`config.mk`:
```
export PLATFORM = asap7
export DESIGN_NAME = elevator_sequencer
export DESIGN_NICKNAME = d
export VERILOG_FILES = /design/src/rtl/elevator_sequencer.sv
export SDC_FILE = /design/constraint.sdc
export NUM_CORES = 1
export LEC_CHECK = 0
export BUFFER_PORTS_ARGS = -buffer_cell BUFx3_ASAP7_75t_R
export CORE_ASPECT_RATIO = 0.9
export CORE_MARGIN = 2
export CORE_UTILIZATION = 57
export CORNER = WC
export CTS_BUF_LIST = BUFx4_ASAP7_75t_R
export DETAILED_ROUTE_END_ITERATION = 12
export PLACE_DENSITY = 0.81
export SYNTH_ARGS = -nofsm -noshare
export SYNTH_HDL_FRONTEND = slang
export SYNTH_SLANG_ARGS = --single-unit
```
`constraint.sdc`:
```
# times in ps, capacitances in fF
create_clock -name clk -period 830 [get_ports clk]
set_clock_uncertainty 15 [all_clocks]
set_input_delay 207.5 -clock clk [delete_from_list [all_inputs] [get_ports clk]]
set_output_delay 207.5 -clock clk [all_outputs]
set_load 3 [all_outputs]
```
`src/rtl/elevator_sequencer.sv`:
```
// Elevator call sequencer: latches floor calls, chooses travel direction for the
// nextfloor datapath, owns the current-floor register and times travel/door intervals.
module elevator_sequencer #(
  parameter int NUM_FLOORS    = 8,
  parameter int TRAVEL_CYCLES = 4,
  parameter int DOOR_CYCLES   = 3
) (
  input  logic                  clk,
  input  logic                  reset,
  input  logic [NUM_FLOORS-1:0] req,
  input  logic [2:0]            next_floor,
  output logic [2:0]            floor,
  output logic                  mux_sig,
  output logic                  moving,
  output logic                  door_open,
  output logic [NUM_FLOORS-1:0] pending
);

  // state | meaning
  // IDLE  | parked with doors closed, evaluating pending calls every cycle
  // MOVE  | travelling one floor per TRAVEL_CYCLES toward a pending call
  // DOOR  | doors open for DOOR_CYCLES; a call for this floor restarts the interval
  typedef enum logic [1:0] {
    IDLE = 2'd0,
    MOVE = 2'd1,
    DOOR = 2'd2
  } state_t;

  localparam int TT_W = (TRAVEL_CYCLES > 1) ? $clog2(TRAVEL_CYCLES) : 1;
  localparam int DT_W = (DOOR_CYCLES > 1) ? $clog2(DOOR_CYCLES) : 1;
  localparam logic [TT_W-1:0] TRAVEL_LOAD = TT_W'(TRAVEL_CYCLES - 1);
  localparam logic [DT_W-1:0] DOOR_LOAD   = DT_W'(DOOR_CYCLES - 1);

  state_t                state, state_n;
  logic [2:0]            floor_n;
  logic                  mux_n;
  logic [NUM_FLOORS-1:0] pending_n;
  logic [NUM_FLOORS-1:0] set_mask, clr_mask;
  logic [TT_W-1:0]       travel_cnt, travel_n;
  logic [DT_W-1:0]       door_cnt, door_n;

  logic [NUM_FLOORS-1:0] cur_mask, nxt_mask;
  logic                  cur_here, cur_above, cur_below;
  logic                  nxt_here, nxt_above, nxt_below;

  function automatic logic [NUM_FLOORS-1:0] eq_mask(input logic [2:0] f);
    logic [NUM_FLOORS-1:0] m;
    for (int i = 0; i < NUM_FLOORS; i++) m[i] = (3'(i) == f);
    return m;
  endfunction

  function automatic logic [NUM_FLOORS-1:0] gt_mask(input logic [2:0] f);
    logic [NUM_FLOORS-1:0] m;
    for (int i = 0; i < NUM_FLOORS; i++) m[i] = (3'(i) > f);
    return m;
  endfunction

  function automatic logic [NUM_FLOORS-1:0] lt_mask(input logic [2:0] f);
    logic [NUM_FLOORS-1:0] m;
    for (int i = 0; i < NUM_FLOORS; i++) m[i] = (3'(i) < f);
    return m;
  endfunction

  // Decisions in IDLE look at the current floor; at the end of a travel leg they
  // look at the floor being arrived at, which is next_floor on that edge.
  assign cur_mask  = eq_mask(floor);
  assign cur_here  = |(pending & cur_mask);
  assign cur_above = |(pending & gt_mask(floor));
  assign cur_below = |(pending & lt_mask(floor));

  assign nxt_mask  = eq_mask(next_floor);
  assign nxt_here  = |(pending & nxt_mask);
  assign nxt_above = |(pending & gt_mask(next_floor));
  assign nxt_below = |(pending & lt_mask(next_floor));

  always_comb begin
    state_n  = state;
    floor_n  = floor;
    mux_n    = mux_sig;
    travel_n = travel_cnt;
    door_n   = door_cnt;
    clr_mask = '0;
    set_mask = req;

    // A call for the open floor only extends the door; it is never latched.
    if (state == DOOR) set_mask = req & ~cur_mask;

    case (state)
      IDLE: begin
        if (cur_here) begin
          state_n  = DOOR;
          door_n   = DOOR_LOAD;
          clr_mask = cur_mask;
        end else if (cur_above || cur_below) begin
          state_n  = MOVE;
          travel_n = TRAVEL_LOAD;
          // keep heading the same way while calls remain there
          mux_n    = mux_sig ? cur_above : ~cur_below;
        end
      end

      MOVE: begin
        if (travel_cnt != '0) begin
          travel_n = travel_cnt - TT_W'(1);
        end else begin
          floor_n = next_floor;
          if (nxt_here) begin
            state_n  = DOOR;
            door_n   = DOOR_LOAD;
            clr_mask = nxt_mask;
          end else if (mux_sig ? nxt_above : nxt_below) begin
            travel_n = TRAVEL_LOAD;
          end else if (mux_sig ? nxt_below : nxt_above) begin
            travel_n = TRAVEL_LOAD;
            mux_n    = ~mux_sig;
          end else begin
            state_n = IDLE;
          end
        end
      end

      DOOR: begin
        if (|(req & cur_mask)) begin
          door_n = DOOR_LOAD;
        end else if (door_cnt == '0) begin
          state_n = IDLE;
        end else begin
          door_n = door_cnt - DT_W'(1);
        end
      end

      default: state_n = IDLE;
    endcase

    // clear wins over a simultaneous set only for the floor being opened
    pending_n = (pending | set_mask) & ~clr_mask;
  end

  always_ff @(posedge clk or posedge reset) begin
    if (reset) begin
      state      <= IDLE;
      floor      <= 3'd0;
      mux_sig    <= 1'b1;
      pending    <= '0;
      travel_cnt <= '0;
      door_cnt   <= '0;
      moving     <= 1'b0;
      door_open  <= 1'b0;
    end else begin
      state      <= state_n;
      floor      <= floor_n;
      mux_sig    <= mux_n;
      pending    <= pending_n;
      travel_cnt <= travel_n;
      door_cnt   <= door_n;
      moving     <= (state_n == MOVE);
      door_open  <= (state_n == DOOR);
    end
  end

endmodule

```
* Word level (Yosys, flattened, before mapping) *
Cells that the tools add are included.

storage, ports and cells
  register bits after elaboration = 20
  output and inout bits = 14
  logic and storage cells = 138

cells by class
  add/subtract/negate cells = 2
  $lt $le $gt $ge = 28
  equal/unequal tests = 29
  mux-type cells = 37
  bitwise gates (word level) = 15
  reductions and logical operators = 19

operators with widths
  kind                  count
  $and A8 B8 Y8         7
  $reduce_or A8 Y1      7
  $mux W2               19
  $mux W8               4
  $eq A3 B3 Y1 const A  8
  $gt A3 B3 Y1 const A  8
  $lt A3 B3 Y1 const A  6
  $and A8 B7 Y8         2
  $ne A2 B2 Y1 const B  8
  $not A8 Y8            2
  $pmux W8 S2           1
  $eq A2 B3 Y1 const A  4
  $gt A2 B3 Y1 const A  4
  $lt A1 B3 Y1 const A  4
  $lt A2 B3 Y1 const A  4
  $pmux W2 S3           2
  $reduce_and A5 Y1     2
  $mux W1               9
  $or A8 B8 Y8          1
  $reduce_and A7 Y1     1
  $eq A1 B3 Y1 const A  2
  $gt A1 B3 Y1 const A  2
  $logic_not A3 Y1      2
  $ne A3 B3 Y1 const B  2
  12 further kinds      19

* Depth between registers and ports, before layout *
Gate-level depths: netlist (run 1).

  word-level depth = 10
  mapped depth = 9
  gate-level depth less buffers = 7

* Worst setup path before layout (run 1) *
Ideal clock, no wire load.

  kind = input to register
  start = input next_floor[0]
  end = register door_cnt[1]
  setup time = 10.8 ps
  arrival = 555.5 ps
  data required time = 804.2 ps
  slack = 248.7 ps
  stages on the path = 9
  path buffers = 2
  path through = BUFx3 NAND2x1 OA211x2 OR3x1 OA21x2 AO221x1 BUFx3 AO21x1 AND2x4

on the way
  longest elaborated chain between the ends = 5
  elaborated cells on any way between the ends = 12

RTL lines
  what                                    RTL line  source
  from (decl)                             11        input logic [2:0] next_floor,
  $eq A1 B3 Y1 (tied with other cells)    48        for (int i = 0; i < NUM_FLOORS; i++) m[i] = (3'(i) == f);
  $and A8 B8 Y8 (*)                       72        assign nxt_here = |(pending & nxt_mask);
  $reduce_or A8 Y1 (*)                    72
  $ne A2 B2 Y1 (no source line) (*)       --
  $reduce_and A5 Y1 (no source line) (*)  --
  to (signal assigned)                    155       door_cnt <= door_n;
  to (decl)                               40        logic [DT_W-1:0] door_cnt, door_n;

Mark *: on every way between the ends. The rest lies on a longest branch, timed or not.
A chain may end at the register's enable or synchronous reset.

* Worst setup path after layout (run 1) *
  start = register floor[2]
  end = register pending[5]

on the way
  longest elaborated chain between the ends = 7
  elaborated cells on any way between the ends = 18

RTL lines
  what                                  RTL line  source
  from (decl)                           12        output logic [2:0] floor,
  from (signal assigned)                151       floor <= floor_n;
  $eq A1 B3 Y1 (tied with other cells)  48
  $and A8 B8 Y8                         67        assign cur_here = |(pending & cur_mask);
  $reduce_or A8 Y1                      67
  $mux W8                               90        if (cur_here) begin
  $pmux W8 S2                           88        case (state)
  $not A8 Y8                            136       pending_n = (pending | set_mask) & ~clr_mask;
  $and A8 B8 Y8 (*)                     136
  named net pending_n[5]                37        logic [NUM_FLOORS-1:0] pending_n;
  to (signal assigned)                  153       pending <= pending_n;
  to (decl)                             16        output logic [NUM_FLOORS-1:0] pending

The timed path passes the listed nets; every way through them passes the cells marked *.

==> results of run 1 <==
==> metal layers <==
metal  vias to the layer above  wire, µm  GRT usage (%)
M1                         784         -              -
M2                        1071       186          12.86
M3                         184       271          11.94
M4                          23        75          2.454
M5                           0        17          1.398
M6                           0         0              0
M7                           -         0              0
==> critical path, cell delays in order (launching register included) <==
cell and delay (ps):
DFFASRHQNx1 180, INVx1 110, OA211x2 97, OA21x2 39, OA211x2 69, AO21x1 41, AO33x2 59, AOI21x1 20
==> state kept, by name, summed over array words and instances (netlist names) <==
signal	cells
door_cnt	2
floor	3
moving	1
mux_sig	1
pending	8
state	1
travel_cnt	2
==> cell families after synthesis <==
family / count (synthesis) / share of synthesized area (%)
flops: 18 / 27.45
compound gates: 77 / 35.84
other cells: 1 / 0.1760
simple gates: 68 / 24.93
buf+inv: 43 / 11.61
==> final cells by class <==
| type | instances | area [µm²] |
|---|---|---|
| Multi-Input combinational cell | 145 | 15.10 |
| Inverter | 28 | 1.268 |
| Timing Repair Buffer | 27 | 2.347 |
| Sequential cell | 18 | 6.823 |
| Clock buffer | 3 | 0.3062 |
| Fill cell | 240 | 12.76 |
| Clock inverter | 1 | 0.05832 |
| Tie cell | 18 | 0.7873 |
| Tap cell | 44 | 1.283 |
==> cell usage in the layout, fill, tap and decap left out, drive strengths merged <==
cell type,count
OA31,1
OAI21,2
AND4,4
AO32,6
OR2,5
DFFASRHQN,18
NAND2,15
OR4,1
AOI21,7
OA222,1
AO221,1
AO31,1
OA22,3
AO22,2
AND3,11
OA211,13
OA21,16
TIEHI,18
AOI211,1
AOI221,1
AO33,2
OR3,10
NOR2,7
INV,29
AO21,18
BUF,30
AND2,15
OA33,2
==> through the flow <==
stage / setup slack, ps / cells / area [µm²] / hold WS [ps] / util [%]
3_3_place_gp: 188.5 / 280 / 27.61 / 72.81 / 67.79
2_1_floorplan: 248.7 / 224 / 25.60 / 68.88 / -
4_1_cts: 184.4 / 284 / 27.98 / 73.24 / 68.68
6_report: 169.4 / 284 / 27.98 / 73.45 / 68.68
3_5_place_dp: 186.1 / 280 / 27.61 / 73.21 / 67.79
5_1_grt: 158.8 / 284 / 27.98 / 77.69 / 68.68
==> power groups by stage <==
stage	logic, mW	registers, mW	clock network [mW]
after CTS	0.105	0.0530	0.0120
after global placement	0.104	0.0534	0
after detailed placement	0.104	0.0536	0
after global routing	0.109	0.0543	0.0128
after floorplan	0.104	0.0423	0
final	0.105	0.0533	0.0119
==> path summary, 6_finish.rpt <==
path,depth (start not counted),start,to,slack [ps]
max,7,floor[2],pending[5],169
min,1,door_cnt[0],door_cnt[0],73
max reg2reg,7,floor[2],pending[5],169
min reg2reg,1,door_cnt[0],door_cnt[0],73
max in group asynchronous,3,reset,mux_sig,572
min in group asynchronous,3,reset,pending[1],163
==> results.yml, run 1 <==
global_routing:
  grt_overflow: 0
  grt_pass1_wl_um: 891
  grt_pass1_vias: 1852
  grt_max_degree: 21
  grt_use_total_pct: 5.926
place:
  dp_hpwl_um: 434.2
  io_buffer_count: 26
  gp_congestion: 0.5584
logic_synthesis:
  synth_top_area_share_pct: 27.45
  yosysMostFrequentCell: "INVx1"
  ys_top_cells_by_count: "25 x INVx1, 18 x AO21x1, 18 x DFFASRHQNx1"
  ys_seq_area_share_pct: 27.45
  synth-main-ff-cell: "DFFASRHQNx1"
  ys_warn_count: 1
  async_flop_share_pct: 100.0
  ys_ff_latch: 18
  synth_cell_type_count: 33
  yosys.area.top_type: "DFFASRHQNx1"
  synth_area_leaders: "DFFASRHQNx1 27%, OA21x2 6.6%, AO21x1 6.3%"
  synth_area_um2: 24.86
  synth_area_per_cell_um2: 0.1201
  syn_inst: 207
detailed_routing:
  ant_nets: 0
  wl_um: 551
  dr.pass1.iters: 3
  vias_per_cell: 7.261
  drt-initial-drc-count: 87
  drcViolationCount: 0
  wire_per_inst_um: 1.940
  vias: 2062
sta:
  hold_violations: 0
  worst_pin_slew_ps: 215.4
  setup_viol: 0
  layout_min_cycle_time_ps: 660.6
  slew_headroom_pct: 32.70
  tns_ps: 0
  finalMaxSlewViolations: 0
  post-route-period-util_pct: 79.59
  max_freq_ghz: 1.514
  rsz0062_at_grt: "no"
cts:
  cts_resized: 0
  cts_made_buffers: 3
  ctsHoldBuffers: 0
  clk_pin_slew_ps: 33
  cts.sinks: 18
  clock_latency_ps: 74
  cts_setup_buffers: 0
  cts.htree.levels: 1
  cts_root_buf: "BUFx4"
  cts_tree: "done"
  clock_path_buffers: 2
power_and_ir_drop:
  combPwrFrac_pct: 61.6
  p_sw_mw: 0.07478
  power.total_mw: 0.1699
  swShare_pct: 44.00
  p_leak_nw: 295.1
  p_int_mw: 0.09487
  power.share.clock_pct: 7.0
  irDropWorstVdd_mv: 2.274
  powerDensity_nw_per_um2: 6074
  pwr-share-seq_pct: 31.4
floorplanning:
  die_area_um2: 112.5
  ioPinCount: 27
  core_area_um2: 40.74
  die_h_um: 10.27
  rows: 22
  die_x_um: 10.96
  start_util_pct: 61.02
job:
  max_cap_viol_count: 0
worst_setup_path:
  worstSetupPathType: "reg2reg"
  cp.required_ps: 862
  cp.arrival_ps: 692
  cp_max_fo: 20
  start_kind: "flip-flop"
  endpoint_kind: "flip-flop"
layout:
  num_antenna_cells: 0
  syn2layout_area_growth_pct: 12.55
  drive_gt1_share_pct: 39.17
  layout.nets: 254
worst_hold_path:
  worst_hold_path_type: "reg2reg"
run_status:
  status: "completed"
Power figures use the tool's default switching activity.
==> run 2, diff against run 1 <==
==> constraint.sdc (replaced) <==
# times in ps, capacitances in fF
create_clock -name clk -period 650 [get_ports clk]
set_clock_uncertainty 15 [all_clocks]
set_input_delay 162.5 -clock clk [delete_from_list [all_inputs] [get_ports clk]]
set_output_delay 162.5 -clock clk [all_outputs]
set_load 3 [all_outputs]
==> run 2 against run 1 <==
Compared with the run above:
- maximum frequency grew 17%
- non-clock buffer count rose by 4
- power rose by 29%
- sequential share of layout area shrank 0.25 points
- global-route usage hardly changed
- via count grew 2.7%
- sequential power rose by 20%
- critical path type unchanged
- largest power group unchanged
- highest routed layer unchanged
==> results.yml, run 2 (synthesis gave the netlist of run 1 again) <==
cts:
  clock_latency_ps: 75
  cts_setup_buffers: 0
  cts.htree.levels: 1
  clock_path_buffers: 2
  clk_pin_slew_ps: 33
  cts_tree: "done"
  cts_made_buffers: 3
  cts_resized: 0
  ctsHoldBuffers: 0
  cts_root_buf: "BUFx4"
  cts.sinks: 18
global_routing:
  grt_use_total_pct: 5.906
  grt_pass1_wl_um: 894
  grt_overflow: 0
  grt_max_degree: 19
  grt_pass1_vias: 1834
worst_setup_path:
  worstSetupPathType: "reg2reg"
  endpoint_kind: "flip-flop"
  start_kind: "flip-flop"
  cp_max_fo: 14
  cp.arrival_ps: 595
  cp.required_ps: 680
power_and_ir_drop:
  p_sw_mw: 0.09669
  power.total_mw: 0.2192
  p_leak_nw: 300.3
  powerDensity_nw_per_um2: 7752
  p_int_mw: 0.1222
  irDropWorstVdd_mv: 3.156
  power.share.clock_pct: 7.1
  pwr-share-seq_pct: 29.1
  combPwrFrac_pct: 63.8
  swShare_pct: 44.12
detailed_routing:
  wire_per_inst_um: 1.962
  vias_per_cell: 7.354
  dr.pass1.iters: 3
  drt-initial-drc-count: 142
  drcViolationCount: 0
  ant_nets: 0
  wl_um: 565
  vias: 2118
sta:
  slew_headroom_pct: 48.95
  rsz0062_at_grt: "no"
  setup_viol: 0
  hold_violations: 0
  finalMaxSlewViolations: 0
  worst_pin_slew_ps: 163.3
  post-route-period-util_pct: 86.91
  layout_min_cycle_time_ps: 564.9
  max_freq_ghz: 1.770
  setup_ws_ps: 85.08
  tns_ps: 0
place:
  dp_hpwl_um: 454.8
  dpl-instance-area_um2: 27.91
  place_ws_ps: 79.45
  gp_congestion: 0.5490
  io_buffer_count: 26
layout:
  num_antenna_cells: 0
  stdcell_area_um2: 28.27
  syn2layout_area_growth_pct: 13.72
  layout.nets: 258
  layout_common_cells: "26 x BUFx3, 25 x INVx1, 18 x AO21x1, 18 x DFFASRHQNx1, 18 x TIEHIx1"
  final_common_cell: "BUFx3"
  largest-register: "pending"
  top_regs: "pending: 8 flops, floor: 3 flops"
  largest_reg_flops: 8
  drive_gt1_share_pct: 40.16
worst_hold_path:
  worst_hold_path_type: "reg2reg"
floorplanning:
  die_x_um: 10.96
  ioPinCount: 27
  core_area_um2: 40.74
  rows: 22
  start_util_pct: 61.02
  die_area_um2: 112.5
  die_h_um: 10.27
job:
  max_cap_viol_count: 0
run_status:
  status: "completed"
[run 2: layout make-up]
cell class                 count  area (µm²)
tap                           44       1.283
clock inverter                 1     0.05832
fill                         244       12.47
timing repair buffer          31       2.639
tie                           18      0.7873
inverter                      28       1.268
clock buffer                   3      0.3062
sequential                    18       6.823
multi-input combinational    145       15.10
[run 2: power by group through the flow]
stage | Combinational (mW) | Clock (mW) | Sequential (mW)
after floorplan | 0.133 | 0 | 0.0540
after global placement | 0.138 | 0 | 0.0643
after detailed placement | 0.140 | 0 | 0.0642
after CTS | 0.140 | 0.0157 | 0.0634
after global routing | 0.146 | 0.0167 | 0.0649
final | 0.140 | 0.0156 | 0.0638
[run 2: final timing paths]
kind / from / to / slack, ps / cells after the start
worst max register to register: floor[0] / pending[5] / 85 / 7
worst min register to register: door_cnt[0] / door_cnt[0] / 74 / 1
min in group asynchronous: reset / travel_cnt[1] / 118 / 3
worst min-delay path: door_cnt[0] / door_cnt[0] / 74 / 1
max in group asynchronous: reset / mux_sig / 436 / 3
worst max-delay path: floor[0] / pending[5] / 85 / 7
[run 2: metrics by stage]
stage | hold WS, ps | utilization (%) | cells
2_1_floorplan | 68.88 | - | 224
3_3_place_gp | 74.93 | 68.50 | 284
3_5_place_dp | 73.65 | 68.50 | 284
4_1_cts | 73.35 | 69.40 | 288
5_1_grt | 76.32 | 69.40 | 288
6_report | 73.98 | 69.40 | 288
[run 2: routing by layer]
layer / global-route usage, % / wire length (µm) / vias up
M1: - / - / 792
M2: 13.39 / 188 / 1129
M3: 12.13 / 290 / 174
M4: 1.753 / 72 / 23
M5: 1.111 / 13 / 0
M6: 0 / 0 / 0
M7: 0 / 0 / -
[run 2: worst max-delay path: stages (launching register included)]
cell,delay [ps]
DFFASRHQNx1,156
NOR2x1,55
OA211x2,68
OR3x1,50
OA211x2,70
AO21x1,40
AO33x2,59
AOI21x1,20
==> run 3, diff against run 2 <==
--- a/config.mk
+++ b/config.mk
@@ -13,6 +13,7 @@
 export CTS_BUF_LIST = BUFx4_ASAP7_75t_R
 export DETAILED_ROUTE_END_ITERATION = 12
 export PLACE_DENSITY = 0.81
+export REMOVE_ABC_BUFFERS = 1
 export SYNTH_ARGS = -nofsm -noshare
 export SYNTH_HDL_FRONTEND = slang
 export SYNTH_SLANG_ARGS = --single-unit
==> run 3 against run 2 <==
Compared with the run above:
- sequential share of layout area is the same
- critical path depth grew 1
- core utilization is the same
- via count shrank 3.4%
- die area is the same
- clock-buffer cell count is the same
- power shrank 0.35%
- setup slack gained 7.2 ps
- critical endpoint unchanged
- largest cell class unchanged
- highest routed layer unchanged
==> results.yml, run 3 (synthesis gave the netlist of run 1 again) <==
run_status:
  status: "completed"
detailed_routing:
  wl_m4_um: 59
  dr.pass1.iters: 4
  ant_nets: 0
  vias: 2045
  vias_per_cell: 7.101
  drt-m2-wl_um: 197
  drcViolationCount: 0
  wire_per_inst_um: 1.889
  m3WireLength_um: 273
  drt-initial-drc-count: 115
  wl_um: 544
worst_setup_path:
  start_kind: "flip-flop"
  cp_cell_sequence: "BUFx2 -> NAND2x1 -> OA211x2 -> OR3x1 -> OA211x2 -> AO21x1 -> AO33x2 -> AOI21x1"
  endpoint_kind: "flip-flop"
  crit_start: "floor[2]"
  worstSetupPathType: "reg2reg"
  cp_max_fo: 15
  crit_path_top_delay_cell: "DFFASRHQNx1"
  worst-path-buf-inv: 1
  cp_common_cell: "OA211x2"
  cp.required_ps: 681
  r2r-start: "floor[2]"
  crit_family: "compound AO/OA/AOI/OAI gates"
  critPathMaxStageDelay_ps: 118
  cp.arrival_ps: 589
cts:
  cts.sinks: 18
  cts_root_buf: "BUFx4"
  cts_made_buffers: 3
  clk_pin_slew_ps: 33
  clock_latency_ps: 74
  clock_path_buffers: 2
  cts_tree: "done"
  ctsHoldBuffers: 0
  cts_setup_buffers: 0
  cts_resized: 0
  cts.htree.levels: 1
floorplanning:
  rows: 22
  die_area_um2: 112.5
  die_x_um: 10.96
  die_h_um: 10.27
  start_util_pct: 61.02
  ioPinCount: 27
  core_area_um2: 40.74
place:
  dp.cells: 284
  io_buffer_count: 26
  dp_hpwl_um: 441.5
  gp_congestion: 0.5449
layout:
  layout.nets: 258
  instances_no_fill: 288
  largest_reg_flops: 8
  final_common_cell: "BUFx3"
  syn2layout_area_growth_pct: 13.72
  top_regs: "pending: 8 flops, floor: 3 flops"
  num_antenna_cells: 0
  layout_common_cells: "26 x BUFx3, 25 x INVx1, 18 x AO21x1, 18 x DFFASRHQNx1, 18 x TIEHIx1"
  drive_gt1_share_pct: 40.16
  largest-register: "pending"
global_routing:
  grt_use_total_pct: 5.680
  grt_overflow: 0
  grt_pass1_wl_um: 856
  grt_max_degree: 19
  grt_pass1_vias: 1794
sta:
  rsz0062_at_grt: "no"
  finalMaxSlewViolations: 0
  max_freq_ghz: 1.793
  layout_min_cycle_time_ps: 557.7
  tns_ps: 0
  slew_headroom_pct: 22.40
  post-route-period-util_pct: 85.80
  setup_viol: 0
  hold_violations: 0
  worst_pin_slew_ps: 248.3
job:
  max_cap_viol_count: 0
power_and_ir_drop:
  p_leak_nw: 300.3
  powerDensity_nw_per_um2: 7725
  irDropWorstVdd_mv: 2.937
worst_hold_path:
  hold_start: "door_cnt[0]"
  worst_hold_path_type: "reg2reg"
## run 3: layout make-up
class | instances | area, µm²
repair buffers | 31 | 2.639
fillers | 244 | 12.47
flip-flops and latches | 18 | 6.823
well taps | 44 | 1.283
clock buffers | 3 | 0.3062
tie cells | 18 | 0.7873
multi-input cells | 145 | 15.10
inverters | 28 | 1.268
clock inverters | 1 | 0.05832
## run 3: layer usage
| metal | part of all wire, % | track usage (%) |
|---|---|---|
| M2 | 36 | 12.71 |
| M3 | 50 | 11.47 |
| M4 | 11 | 1.893 |
| M5 | 2.6 | 1.326 |
| M6 | 0 | 0 |
| M7 | 0 | 0 |
## run 3: path summary, 6_finish.rpt
check	slack, ps	cells past startpoint	to
min in group asynchronous	130	2	travel_cnt[0]
hold / removal	77	1	door_cnt[0]
setup / recovery	92	8	pending[5]
hold reg to reg	77	1	door_cnt[0]
setup reg to reg	92	8	pending[5]
max in group asynchronous	388	2	mux_sig
## run 3: where the power goes
part / switching [mW] / total [mW] / internal (mW) / leakage, nW
registers: 0.0203 / 0.0633 / 0.0430 / 49.5
logic: 0.0667 / 0.140 / 0.0728 / 245
clock network: 0.00846 / 0.0153 / 0.00685 / 5.66
total: 0.0955 / 0.218 / 0.123 / 300
## run 3: per-stage QoR
step / power, mW / instance area, µm² / hold slack, ps / setup slack [ps] / util [%]
global placement: 0.2031 / 27.91 / 74.58 / 84.37 / 68.50
detailed placement: 0.2036 / 27.91 / 76.32 / 81.45 / 68.50
CTS: 0.2187 / 28.27 / 76.31 / 95.54 / 69.40
global route: 0.2271 / 28.27 / 79.25 / 75.33 / 69.40
floorplan: 0.1716 / 23.98 / 68.88 / 31.32 / -
finish: 0.2184 / 28.27 / 77.34 / 92.32 / 69.40
